`src/rtl/ofdm_frame_pkg.sv`:
```
// ofdm_frame_pkg: constants and state encoding shared by the OFDM frame
// counter (transmit) and frame_tracker (receive).
//   COUNT_SIZE_DEF  : position counter width; a frame is 2^COUNT_SIZE samples
//   ACTIVE_LEN_DEF  : leading samples of each frame with the active flag high
//   LOCK_FRAMES_DEF : clean frames needed in VERIFY before LOCKED
//   LOSS_LIMIT_DEF  : consecutive bad frames in LOCKED before SEARCH
package ofdm_frame_pkg;

  localparam int COUNT_SIZE_DEF  = 12;
  localparam int ACTIVE_LEN_DEF  = 1024;
  localparam int LOCK_FRAMES_DEF = 2;
  localparam int LOSS_LIMIT_DEF  = 3;

  typedef enum logic [1:0] {
    ST_SEARCH = 2'd0,
    ST_VERIFY = 2'd1,
    ST_LOCKED = 2'd2
  } lock_state_e;

  // Bits needed to hold a count of 0..limit.
  function automatic int cnt_w(input int limit);
    return (limit < 1) ? 1 : $clog2(limit + 1);
  endfunction

endpackage

```
`src/rtl/frame_pos_counter.sv`:
```
// frame_pos_counter: wrapping position counter for the receive frame tracker.
//   clock, reset   : rising-edge clock, async active-high reset
//   load_i         : accepted sample gets position 0 (realignment)
//   adv_i          : accepted sample gets position pos+1 (modular wrap)
//   pos_o          : position of the last accepted sample (registered)
//   nxt_pos_o      : position the current sample would take if accepted
//   nxt_last_o     : nxt_pos_o is the last position of the frame
//   nxt_active_o   : nxt_pos_o lies in the active region (< ACTIVE_LEN)
module frame_pos_counter #(
  parameter int COUNT_SIZE = 12,
  parameter int ACTIVE_LEN = 1024
) (
  input  logic                  clock,
  input  logic                  reset,
  input  logic                  load_i,
  input  logic                  adv_i,
  output logic [COUNT_SIZE-1:0] pos_o,
  output logic [COUNT_SIZE-1:0] nxt_pos_o,
  output logic                  nxt_last_o,
  output logic                  nxt_active_o
);

  // One extra bit so ACTIVE_LEN == 2^COUNT_SIZE still compares correctly.
  localparam logic [COUNT_SIZE:0] ACT_LIM = (COUNT_SIZE+1)'(ACTIVE_LEN);

  logic [COUNT_SIZE-1:0] pos_q, pos_d;

  assign nxt_pos_o    = load_i ? '0 : pos_q + COUNT_SIZE'(1);
  assign nxt_last_o   = &nxt_pos_o;
  assign nxt_active_o = ({1'b0, nxt_pos_o} < ACT_LIM);
  assign pos_d        = (load_i || adv_i) ? nxt_pos_o : pos_q;
  assign pos_o        = pos_q;

  always_ff @(posedge clock or posedge reset) begin
    if (reset) pos_q <= '0;
    else       pos_q <= pos_d;
  end

endmodule

```
`src/rtl/frame_tracker.sv`:
```
// frame_tracker: recovers OFDM frame alignment from the per-sample active
// flag and reports the in-frame position of every accepted sample.
//   clock, reset   : rising-edge clock, async active-high reset
//   enable         : block enable; sample accepted on enable && ready_in
//   ready_in       : sample-valid strobe
//   control_signal : received active-region flag of the current sample
//   sample_index   : position of the last accepted sample
//   frame_start    : pulse, last accepted sample had position 0 (aligned)
//   active_out     : locked and last accepted sample in the active region
//   locked         : lock state machine is in LOCKED
//   frame_error    : pulse, a frame containing a flag mismatch ended while LOCKED
//   ready_out      : ready_in delayed one cycle
module frame_tracker
  import ofdm_frame_pkg::*;
#(
  parameter int COUNT_SIZE  = COUNT_SIZE_DEF,
  parameter int ACTIVE_LEN  = ACTIVE_LEN_DEF,
  parameter int LOCK_FRAMES = LOCK_FRAMES_DEF,
  parameter int LOSS_LIMIT  = LOSS_LIMIT_DEF
) (
  input  logic                  clock,
  input  logic                  reset,
  input  logic                  enable,
  input  logic                  ready_in,
  input  logic                  control_signal,
  output logic [COUNT_SIZE-1:0] sample_index,
  output logic                  frame_start,
  output logic                  active_out,
  output logic                  locked,
  output logic                  frame_error,
  output logic                  ready_out
);

  localparam int GW = cnt_w(LOCK_FRAMES);
  localparam int MW = cnt_w(LOSS_LIMIT);

  lock_state_e           state_q, state_d;
  logic [GW-1:0]         good_q, good_d;
  logic [MW-1:0]         miss_q, miss_d;
  logic                  bad_q, bad_d;
  logic                  prev_flag_q, prev_flag_d;
  logic                  frame_start_q, frame_start_d;
  logic                  frame_error_q, frame_error_d;
  logic                  active_q, active_d;
  logic                  locked_q;
  logic                  ready_q;

  logic                  accept, edge_det, load, mismatch;
  logic [COUNT_SIZE-1:0] pos, nxt_pos;
  logic                  nxt_last, nxt_active;

  assign accept   = enable && ready_in;
  assign edge_det = control_signal && !prev_flag_q;
  // Realignment happens only while searching; once in VERIFY/LOCKED the
  // counter free-runs and flag errors never move the frame boundary.
  assign load     = accept && (state_q == ST_SEARCH) && edge_det;
  assign mismatch = (control_signal != nxt_active);

  frame_pos_counter #(
    .COUNT_SIZE (COUNT_SIZE),
    .ACTIVE_LEN (ACTIVE_LEN)
  ) u_pos (
    .clock        (clock),
    .reset        (reset),
    .load_i       (load),
    .adv_i        (accept),
    .pos_o        (pos),
    .nxt_pos_o    (nxt_pos),
    .nxt_last_o   (nxt_last),
    .nxt_active_o (nxt_active)
  );

  always_comb begin
    state_d       = state_q;
    good_d        = good_q;
    miss_d        = miss_q;
    bad_d         = bad_q;
    prev_flag_d   = prev_flag_q;
    frame_start_d = 1'b0;
    frame_error_d = 1'b0;
    active_d      = active_q;
    if (accept) begin
      prev_flag_d = control_signal;
      case (state_q)
        ST_SEARCH: begin
          if (edge_det) begin
            state_d = ST_VERIFY;
            good_d  = '0;
          end
        end
        ST_VERIFY: begin
          if (mismatch) begin
            state_d = ST_SEARCH;
          end else if (nxt_last) begin
            if (good_q == GW'(LOCK_FRAMES - 1)) begin
              state_d = ST_LOCKED;
              miss_d  = '0;
            end else begin
              good_d = good_q + GW'(1);
            end
          end
        end
        ST_LOCKED: begin
          if (nxt_last) begin
            bad_d = 1'b0;
            // The last sample of the frame counts toward its own verdict.
            if (bad_q || mismatch) begin
              frame_error_d = 1'b1;
              if (miss_q == MW'(LOSS_LIMIT - 1)) begin
                state_d = ST_SEARCH;
                miss_d  = '0;
              end else begin
                miss_d = miss_q + MW'(1);
              end
            end else begin
              miss_d = '0;
            end
          end else if (mismatch) begin
            bad_d = 1'b1;
          end
        end
        default: state_d = ST_SEARCH;
      endcase
      if (state_d != ST_LOCKED) bad_d = 1'b0;
      frame_start_d = load || ((state_q != ST_SEARCH) && (nxt_pos == '0));
      active_d      = (state_d == ST_LOCKED) && nxt_active;
    end
  end

  always_ff @(posedge clock or posedge reset) begin
    if (reset) begin
      state_q       <= ST_SEARCH;
      good_q        <= '0;
      miss_q        <= '0;
      bad_q         <= 1'b0;
      prev_flag_q   <= 1'b1;  // a stream starting mid-active-region is no edge
      frame_start_q <= 1'b0;
      frame_error_q <= 1'b0;
      active_q      <= 1'b0;
      locked_q      <= 1'b0;
      ready_q       <= 1'b0;
    end else begin
      state_q       <= state_d;
      good_q        <= good_d;
      miss_q        <= miss_d;
      bad_q         <= bad_d;
      prev_flag_q   <= prev_flag_d;
      frame_start_q <= frame_start_d;
      frame_error_q <= frame_error_d;
      active_q      <= active_d;
      locked_q      <= (state_d == ST_LOCKED);
      ready_q       <= ready_in;
    end
  end

  assign sample_index = pos;
  assign frame_start  = frame_start_q;
  assign frame_error  = frame_error_q;
  assign active_out   = active_q;
  assign locked       = locked_q;
  assign ready_out    = ready_q;

endmodule

```
`config.mk`:
```
export PLATFORM = asap7
export DESIGN_NAME = frame_tracker
export DESIGN_NICKNAME = d
export VERILOG_FILES = /design/src/rtl/ofdm_frame_pkg.sv /design/src/rtl/frame_pos_counter.sv /design/src/rtl/frame_tracker.sv
export SDC_FILE = /design/constraint.sdc
export NUM_CORES = 1
export LEC_CHECK = 0
export ABC_AREA = 1
export BUFFER_PORTS_ARGS = -buffer_cell BUFx2_ASAP7_75t_R
export CAP_MARGIN = 15
export CELL_PAD_IN_SITES_DETAIL_PLACEMENT = 1
export CELL_PAD_IN_SITES_GLOBAL_PLACEMENT = 1
export CORE_UTILIZATION = 30
export CORNER = TC
export CTS_CLUSTER_SIZE = 12
export DETAILED_ROUTE_END_ITERATION = 8
export PLACE_DENSITY_LB_ADDON = 0.1
export SLEW_MARGIN = 15
export SYNTH_ARGS = -nofsm -noshare
export SYNTH_HDL_FRONTEND = slang
export SYNTH_SLANG_ARGS = --single-unit
export TNS_END_PERCENT = 50
```
`constraint.sdc`:
```
# times in ps, capacitances in fF
create_clock -name clock -period 305 [get_ports clock]
set_input_delay 76.25 -clock clock [delete_from_list [all_inputs] [get_ports clock]]
set_output_delay 76.25 -clock clock [all_outputs]
set_load 2 [all_outputs]
```
==> results of run 1 <==
-- stage by stage --
step            util  instance area, um^2  instances  setup WS (ps)
2_1_floorplan      -                 28.0        222          -21.7
3_3_place_gp   0.405                 35.0        348          -37.3
3_5_place_dp   0.405                 35.0        348          -38.8
4_1_cts        0.414                 35.7        354          -27.5
5_1_grt        0.416                 35.9        356          -40.4
6_report       0.416                 35.9        356          -27.3
-- cell type report --
cell class,count,area [um^2],share of cell area
sequential,25,9.48,0.264
multi-input combinational,134,15.6,0.434
tie,25,1.09,0.0304
inverter,35,1.68,0.0467
tap,68,1.98,0.0552
clock buffer,4,0.423,0.0118
timing repair buffer,65,5.67,0.158
-- registers in the layout, summed over array words and instances, names as in the netlist --
signal,flops
frame_start,1
good_q,2
u_pos.pos_o,12
miss_q,2
active_out,1
ready_out,1
state_q,2
prev_flag_q,1
frame_error,1
bad_q,1
locked,1
-- what timing repair did --
item,in CTS,in global routing
endpoints found under the setup margin,10,11
gates resized for setup,1,0
hold buffers,0,0
pin swaps,8,8
setup buffers,2,2
-- worst paths after layout --
| check | from | endpoint | slack (ps) | depth (start not counted) |
|---|---|---|---|---|
| max | u_pos.pos_o[1] | good_q[0] | -27 | 12 |
| min | ready_in | ready_out | 19 | 1 |
| max reg2reg | u_pos.pos_o[1] | good_q[0] | -27 | 12 |
| min reg2reg | good_q[1] | good_q[1] | 60 | 1 |
| max in group asynchronous | reset | prev_flag_q | 225 | 3 |
| min in group asynchronous | reset | u_pos.pos_o[0] | 37 | 3 |
-- power by group through the flow --
stage / combinational [uW] / clock, uW / sequential, uW
floorplan: 80.6 / 0 / 102
global placement: 128 / 0 / 98.9
detailed placement: 128 / 0 / 98.8
CTS: 139 / 58.7 / 94.9
global route: 145 / 60.9 / 96.2
finish: 137 / 57.0 / 94.7
-- metal layers --
metal	up-vias	share of wire	track usage
M1	784	-	-
M6	0	0	0
M3	53	0.44	0.103
M7	-	0	0
M5	0	0.017	0.0124
M2	1114	0.49	0.151
M4	12	0.054	0.0138
-- critical path, delay by kind of cell (launching register included) --
family                 cells  cell delay (ps)
and+or+nand+nor            8              165
DFF                        1               79
buffers and inverters      2               38
AOI/OAI and AO/OA          2               30
-- layout by cell type, fill, tap and decap left out, types with 3 or more instances in the layout --
master,instances
NOR2x2,8
BUFx6f,5
AND3x1,10
NOR3x1,4
AO21x1,10
DFFASRHQNx1,25
OA21x2,3
NAND2x1,20
AO22x1,3
XOR2x2,3
AND2x2,11
OAI21x1,11
BUFx3,39
AOI21x1,13
BUFx2,24
TIEHIx1,25
NAND2x2,7
INVx1,31
NOR2x1,12
NOR3x2,3
NAND3x1,8
-- cells by family (layout without fill, tap and decap cells) --
family	Yosys count	after routing	share of synthesized area
AO/OA/AOI/OAI	44	44	0.182
buffers and inverters	38	104	0.0729
AND/OR/NAND/NOR	87	87	0.372
flip-flops	25	25	0.353
XOR/XNOR	3	3	0.0179
other	1	25	0.00163
==> results.yml, run 1 <==
outcome:
  status: "finished, violations left"
  violations: "negative setup slack"
synthesis:
  yosys.area.top_type: "DFFASRHQNx1"
  synthMostInstantiatedCell: "INVx1"
  synthesis.area_um2: 26.8
  synth_area_leaders: "DFFASRHQNx1 35%, NAND2x1 6.5%, AOI21x1 5.7%"
  ys_seq_elements: 25
  yosysWarnings: 1
  netlist_instances: 198
  synth_cell_types: 29
  synth_common_cells: "32 x INVx1, 25 x DFFASRHQNx1, 20 x NAND2x1, 13 x AOI21x1, 12 x NOR2x1"
  syn_area_per_cell_um2: 0.135
  synth_top_cell_area_share: 0.353
  async_reset_ff_frac: 1.00
  yosysSeqAreaShare: 0.353
  synth_flop_cell: "DFFASRHQNx1"
route:
  drt.antenna.violating_nets: 0
  first_pass_iters: 2
  viasPerCell: 5.51
  wl_um: 593
  vias: 1963
  drc: 0
  wl_m4_um: 32
  wl_m2_um: 289
  drt-initial-drc-count: 21
  wl_per_cell_um: 1.67
  m3RoutedLength_um: 260
timing:
  slew_viol_final: 0
  whs_ps: 19.0
  fin_crit_sh: 1.09
  fin_ws_ps: -27.3
  worst_slew_pin_slew_ps: 48.2
  rsz0062_at_grt: "yes"
  fin_crit_ps: 332
  tns_ps: -193
  finalSetupViolations: 10
  slew_headroom: 0.849
  clock.fmax_mhz: 3010
  fin_worst_skew_ps: 5.44
  finalHoldViolations: 0
grt:
  grt_pass1_vias: 1908
  grt_pass1_wl_um: 966
  grt_overflow: 0
  grt_max_degree: 15
  grt_use_total: 0.0573
pwr:
  switching_share: 0.418
  p_leak_uw: 0.0302
  p_int_uw: 168
  clock_power_share: 0.197
  p_comb_frac: 0.475
  total_power_uw: 289
  p_switching_uw: 121
  seqPwrFrac: 0.328
  ir_drop_mv: 2.37
  powerDensity_nw_per_um2: 8040
critical_path:
  critPathMaxFanout: 4
  cp.required_ps: 342
  cp-start-kind: "flop"
  cpMaxStageDelayCell: "DFFASRHQNx1"
  cp-end-kind: "flop"
  critical_path_class: "reg -> reg"
  crit_arrival_ps: 369
  cp_slowest_stage_delay_ps: 79
  worst_path_most_repeated_cell: "NOR2x2"
  path_cells: "NOR2x2 > BUFx6f > NAND3x2 > OAI21x1 > NAND2x2 > INVx4 > NOR3x2 > NOR2x1 > AND2x2 > NOR2x2 > NOR2x2 > AOI21x1"
floorplan:
  die_area_um2: 131
  die_width_um: 11.5
  core_area_um2: 86.3
  chipHeight_um: 11.5
  initial_utilization: 0.311
  rows: 34
  io_pins: 22
clocking:
  cts_made_buffers: 3
  cts_max_level: 1
  root_buffer: "BUFx2"
  ctsLongestPathBuffers: 2
  cts_tree: "built"
  insertion_delay_ps: 53
  cts.sinks: 25
  path_clk_slew_ps: 48
placed_design:
  gpl.final_weighted_congestion: 0.525
  io_buffers: 21
  place_hpwl_um: 488
job:
  cap_viol_max_count: 0
cells_and_area:
  area_delta_synth_final_pct: 34.0
  drive_above_1_share: 0.389
  fillers: 550
  diodes: 0
  fin_nets: 294
min_path:
  hold_class: "in -> reg"
No activity file was read; power rests on OpenSTA's default activity.
==> inputs of run 2 (changes only) <==
- CORE_UTILIZATION: 30 -> 44
- CTS_BUF_LIST: default -> BUFx4_ASAP7_75t_R
==> run 2 against run 1 <==
  * Utilization rose by 19 points
  * Largest power group unchanged
  * Worst hold slack improved by 3.8 ps
  * Clock power fell by 14%
  * Sequential power rose by 2%
  * Register-to-register slack got worse by 3 ps
  * Via count fell by 2.1%
  * Global-route usage rose by 1.5 points
  * The run still ends with negative setup slack unresolved
  * Highest routed layer unchanged
  * Critical path type unchanged
  * Clock-buffer cell count fell by 1
  * Critical path depth did not move
  * Largest cell class unchanged
==> results.yml, run 2 (synthesis results as in run 1) <==
floorplan:
  die_width_um: 9.81
  initial_utilization: 0.456
  io_pins: 22
  rows: 28
  core_area_um2: 58.8
  die_area_um2: 96.2
  chipHeight_um: 9.81
cells_and_area:
  final_common_cell: "BUFx3"
  fin_area_um2: 35.6
  diodes: 0
  multiInputGateArea_um2: 15.6
  fillers: 465
  final_cell_mix: "38 x BUFx3, 31 x INVx1, 25 x DFFASRHQNx1, 25 x TIEHIx1, 21 x BUFx2"
  regArea_um2: 9.48
  drive_above_1_share: 0.392
  largest_reg_flops: 12
  area_delta_synth_final_pct: 32.6
  fin_nets: 294
route:
  viasPerCell: 5.59
  wl_um: 537
  m3RoutedLength_um: 248
  wl_m4_um: 32
  vias: 1922
  wl_per_cell_um: 1.56
  drc: 0
  first_pass_iters: 3
  wl_m2_um: 249
  drt-initial-drc-count: 26
  drt.antenna.violating_nets: 0
critical_path:
  critical_path_class: "reg -> reg"
  cp-start-kind: "flop"
  path_cells: "NOR2x1 > NAND2x2 > NOR2x2 > AOI21x1 > NAND2x2 > NOR3x2 > INVx2 > OAI21x1 > NAND2x1 > NOR2x2 > BUFx6f > AOI21x1"
  cp.required_ps: 342
  cpMaxStageDelayCell: "DFFASRHQNx1"
  cp_slowest_stage_delay_ps: 81
  critPathMaxFanout: 4
  crit_arrival_ps: 372
  cp-end-kind: "flop"
clocking:
  cts_hold_buf: 0
  path_clk_slew_ps: 28
  root_buffer: "BUFx4"
  cts_max_level: 1
  cts.sinks: 25
  ctsLongestPathBuffers: 2
  insertion_delay_ps: 54
  cts_made_buffers: 3
  cts_tree: "built"
timing:
  slew_viol_final: 0
  finalSetupViolations: 10
  worst_slew_pin_slew_ps: 82.4
  fin_ws_ps: -30.0
  slew_headroom: 0.742
  rsz0062_at_grt: "yes"
  fin_crit_sh: 1.10
  clock.fmax_mhz: 2980
  fin_worst_skew_ps: 3.36
  tns_ps: -178
  whs_ps: 22.8
  finalHoldViolations: 0
  fin_crit_ps: 335
placed_design:
  place_hpwl_um: 461
  gpl.final_weighted_congestion: 0.540
  place_worst_setup_slack_ps: -39.6
  io_buffers: 21
  placed_cell_area_um2: 34.7
pwr:
  seqPwrFrac: 0.352
  p_comb_frac: 0.468
  p_int_uw: 160
  p_leak_uw: 0.0306
  switching_share: 0.416
  p_switching_uw: 114
  clock_power_share: 0.179
  powerDensity_nw_per_um2: 7710
  ir_drop_mv: 2.06
min_path:
  hold_class: "in -> reg"
job:
  cap_viol_max_count: 0
outcome:
  status: "finished, violations left"
  violations: "negative setup slack"
grt:
  grt_pass1_vias: 1895
  grt_max_degree: 17
  grt_pass1_wl_um: 894
  grt_use_total: 0.0721
  grt_overflow: 0
==> run 2: stage by stage <==
stage                util  power (uW)  std cells
floorplan               -         183        222
global placement    0.591         225        336
detailed placement  0.591         225        336
CTS                 0.598         273        341
global route        0.605         285        344
finish              0.605         274        344
==> run 2: cell type report <==
class,count,share of cell area
multi-input cells,134,0.438
flip-flops and latches,25,0.267
clock inverters,1,0.00164
repair buffers,65,0.161
well taps,56,0.0459
clock buffers,3,0.00861
inverters,35,0.0472
tie cells,25,0.0308
==> run 2: power groups by stage <==
stage / logic, uW / registers, uW / clock network [uW]
finish: 128 / 96.6 / 49.2
detailed placement: 126 / 99.1 / 0
CTS: 126 / 96.9 / 50.1
global route: 135 / 97.6 / 52.6
floorplan: 80.6 / 102 / 0
global placement: 126 / 99.0 / 0
==> run 2: worst max-delay path: cells and delay by family (launching register included) <==
| kind | cells | cell delay, ps |
|---|---|---|
| flip-flops | 1 | 81 |
| buffers and inverters | 2 | 34 |
| AND/OR/NAND/NOR | 7 | 156 |
| AO/OA/AOI/OAI | 3 | 41 |
==> run 2: what timing repair did <==
action	CTS	global route
pin swaps	8	11
setup buffers	1	3
gates resized for setup	0	2
endpoints found under the setup margin	10	10
==> run 2: metal layers <==
| layer | vias to the layer above | GRT usage | part of all wire |
|---|---|---|---|
| M4 | 8 | 0.0163 | 0.060 |
| M1 | 785 | - | - |
| M3 | 54 | 0.137 | 0.46 |
| M7 | - | 0 | 0 |
| M5 | 0 | 0.0131 | 0.013 |
| M2 | 1075 | 0.184 | 0.46 |
| M6 | 0 | 0 | 0 |
==> run 2: final timing paths <==
kind / start / end / slack (ps) / cells after the start
hold reg to reg: good_q[1] / good_q[1] / 61 / 1
min in group asynchronous: reset / active_out / 34 / 2
setup reg to reg: u_pos.pos_o[3] / good_q[1] / -30 / 12
max in group asynchronous: reset / u_pos.pos_o[11] / 194 / 3
hold / removal: ready_in / ready_out / 23 / 1
setup / recovery: u_pos.pos_o[3] / good_q[1] / -30 / 12
==> inputs of run 3 (changes only) <==
- CORE_UTILIZATION: 44 -> 43
- CTS_BUF_LIST: BUFx4_ASAP7_75t_R -> BUFx16f_ASAP7_75t_R
==> run 3 against run 2 <==
  * The run still ends with negative setup slack unresolved
  * Clock power rose by 120%
  * Total power is 19% higher
  * Via count increased by 2.4%
  * Final cell count decreased by 0.87%
  * Global-route usage up 0.26 points
  * Utilization down 0.27 points
  * Critical path depth is 1 higher
  * Worst setup slack lost 0.14 ps
  * Clock-buffer cell count unchanged
  * Critical path type unchanged
  * Critical endpoint is now good_q[0]
  * Highest routed layer unchanged
==> results.yml, run 3 (synthesis results as in run 1) <==
cells_and_area:
  drive_above_1_share: 0.379
  area_delta_synth_final_pct: 33.0
  fin_util: 0.602
  stdcell_count: 341
  diodes: 0
  fin_nets: 291
  final_common_cell: "BUFx3"
  regArea_um2: 9.48
  fin_area_um2: 35.6
  final_cell_mix: "39 x BUFx3, 32 x INVx1, 25 x DFFASRHQNx1, 25 x TIEHIx1, 21 x BUFx2"
  multiInputGateArea_um2: 15.5
  fillers: 487
  largest_reg_flops: 12
critical_path:
  crit_arrival_ps: 355
  cp-end-kind: "flop"
  critical_path_class: "reg -> reg"
  cp-start-kind: "flop"
  critPathMaxFanout: 4
  cp.required_ps: 324
  reg2reg_slack_ps: -30
  worstRegToRegCells: 13
  reg2reg_to: "good_q[0]"
  reg2reg_from: "u_pos.pos_o[1]"
floorplan:
  rows: 28
  io_pins: 22
  die_width_um: 9.90
  chipHeight_um: 9.90
  initial_utilization: 0.453
  die_area_um2: 97.9
  core_area_um2: 59.2
clocking:
  cts_tree: "built"
  ctsLongestPathBuffers: 2
  cts_max_level: 1
  cts_made_buffers: 3
  cts_hold_buf: 0
  path_clk_slew_ps: 12
  insertion_delay_ps: 38
  cts.sinks: 25
  root_buffer: "BUFx16f"
grt:
  grt_pass1_vias: 1955
  grt_pass1_wl_um: 933
  grt_use_total: 0.0748
  grt_overflow: 0
  grt_max_degree: 15
timing:
  fin_crit_ps: 335
  slew_viol_final: 0
  fin_crit_sh: 1.10
  whs_ps: 44.3
  clock.fmax_mhz: 2980
  slew_headroom: 0.647
  finalSetupViolations: 11
  finalHoldViolations: 0
  fin_ws_ps: -30.2
  worst_slew_pin_slew_ps: 113
  rsz0062_at_grt: "yes"
  fin_worst_skew_ps: 2.01
pwr:
  p_leak_uw: 0.0305
  clock_power_share: 0.324
  total_power_uw: 326
  switching_share: 0.369
  powerDensity_nw_per_um2: 9150
  p_int_uw: 206
  p_comb_frac: 0.372
  p_switching_uw: 120
  seqPwrFrac: 0.304
  ir_drop_mv: 2.76
route:
  first_pass_iters: 2
  drt-initial-drc-count: 27
  wl_per_cell_um: 1.68
  drc: 0
  viasPerCell: 5.77
  drt.antenna.violating_nets: 0
  wl_um: 572
  vias: 1969
placed_design:
  place_hpwl_um: 460
  gpl.final_weighted_congestion: 0.544
  placed_cell_area_um2: 34.3
  dp_cells: 334
  io_buffers: 21
min_path:
  hold_class: "in -> reg"
  min-delay-start: "ready_in"
  holdPathStages: 1
  min_to: "ready_out"
job:
  cap_viol_max_count: 0
outcome:
  status: "finished, violations left"
  violations: "negative setup slack"
==> run 3: final cells by class <==
class                           instances  area share
Timing Repair Buffer                   62       0.147
Tie cell                               25      0.0307
Sequential cell                        25       0.266
Inverter                               35      0.0470
Tap cell                               56      0.0458
Multi-Input combinational cell        134       0.436
Clock inverter                          1     0.00123
Clock buffer                            3      0.0270
==> run 3: what timing repair did <==
action,in CTS,in global routing
resized for setup,1,0
endpoints found under the setup margin,10,11
pin swaps,10,1
setup buffers,2,1
==> run 3: how the worst max path moves through the flow <==
stage | from | to | slack (ps) | cells after the start
floorplan | u_pos.pos_o[0] | miss_q[0] | -22 | 12
global placement | u_pos.pos_o[1] | good_q[0] | -30 | 11
detailed placement | control_signal | good_q[0] | -34 | 14
CTS | u_pos.pos_o[1] | good_q[0] | -30 | 12
global route | u_pos.pos_o[1] | good_q[0] | -44 | 13
finish | u_pos.pos_o[1] | good_q[0] | -30 | 13
==> run 3: stage by stage <==
stage                     TNS [ps]  worst slack, ps
after floorplan               -148            -21.7
after global placement        -208            -30.2
after detailed placement      -229            -33.7
after CTS                     -182            -30.0
after global routing          -317            -43.7
final                         -189            -30.2
==> run 3: layer usage <==
layer / share of wire / vias up / wire length (um) / global-route usage
M2: 0.43 / 1109 / 246 / 0.179
M4: 0.056 / 13 / 32 / 0.0153
M3: 0.49 / 68 / 283 / 0.151
M5: 0.017 / 0 / 10 / 0.0168
M1: - / 779 / - / -
M7: 0 / - / 0 / 0
M6: 0 / 0 / 0 / 0
==> run 3: critical path, cell delays in order (launching register included) <==
cell and delay [ps]:
DFFASRHQNx1 79, NOR2x2 27, BUFx6f 24, NAND3x2 14, NAND2x1 18, NOR2x1 16
NAND2x1 22, NOR3x2 24, INVx2 14, OAI21x1 11, NAND2x1 18, NOR2x2 18
BUFx3 22, AOI21x1 11
==> run 3: power groups by stage <==
stage          clock network [uW]  registers [uW]  logic, uW
3_5_place_dp                    0             100        121
2_1_floorplan                   0             102       80.6
3_3_place_gp                    0             100        120
5_1_grt                       109            99.9        127
4_1_cts                       106            99.2        122
6_report                      106            99.2        121
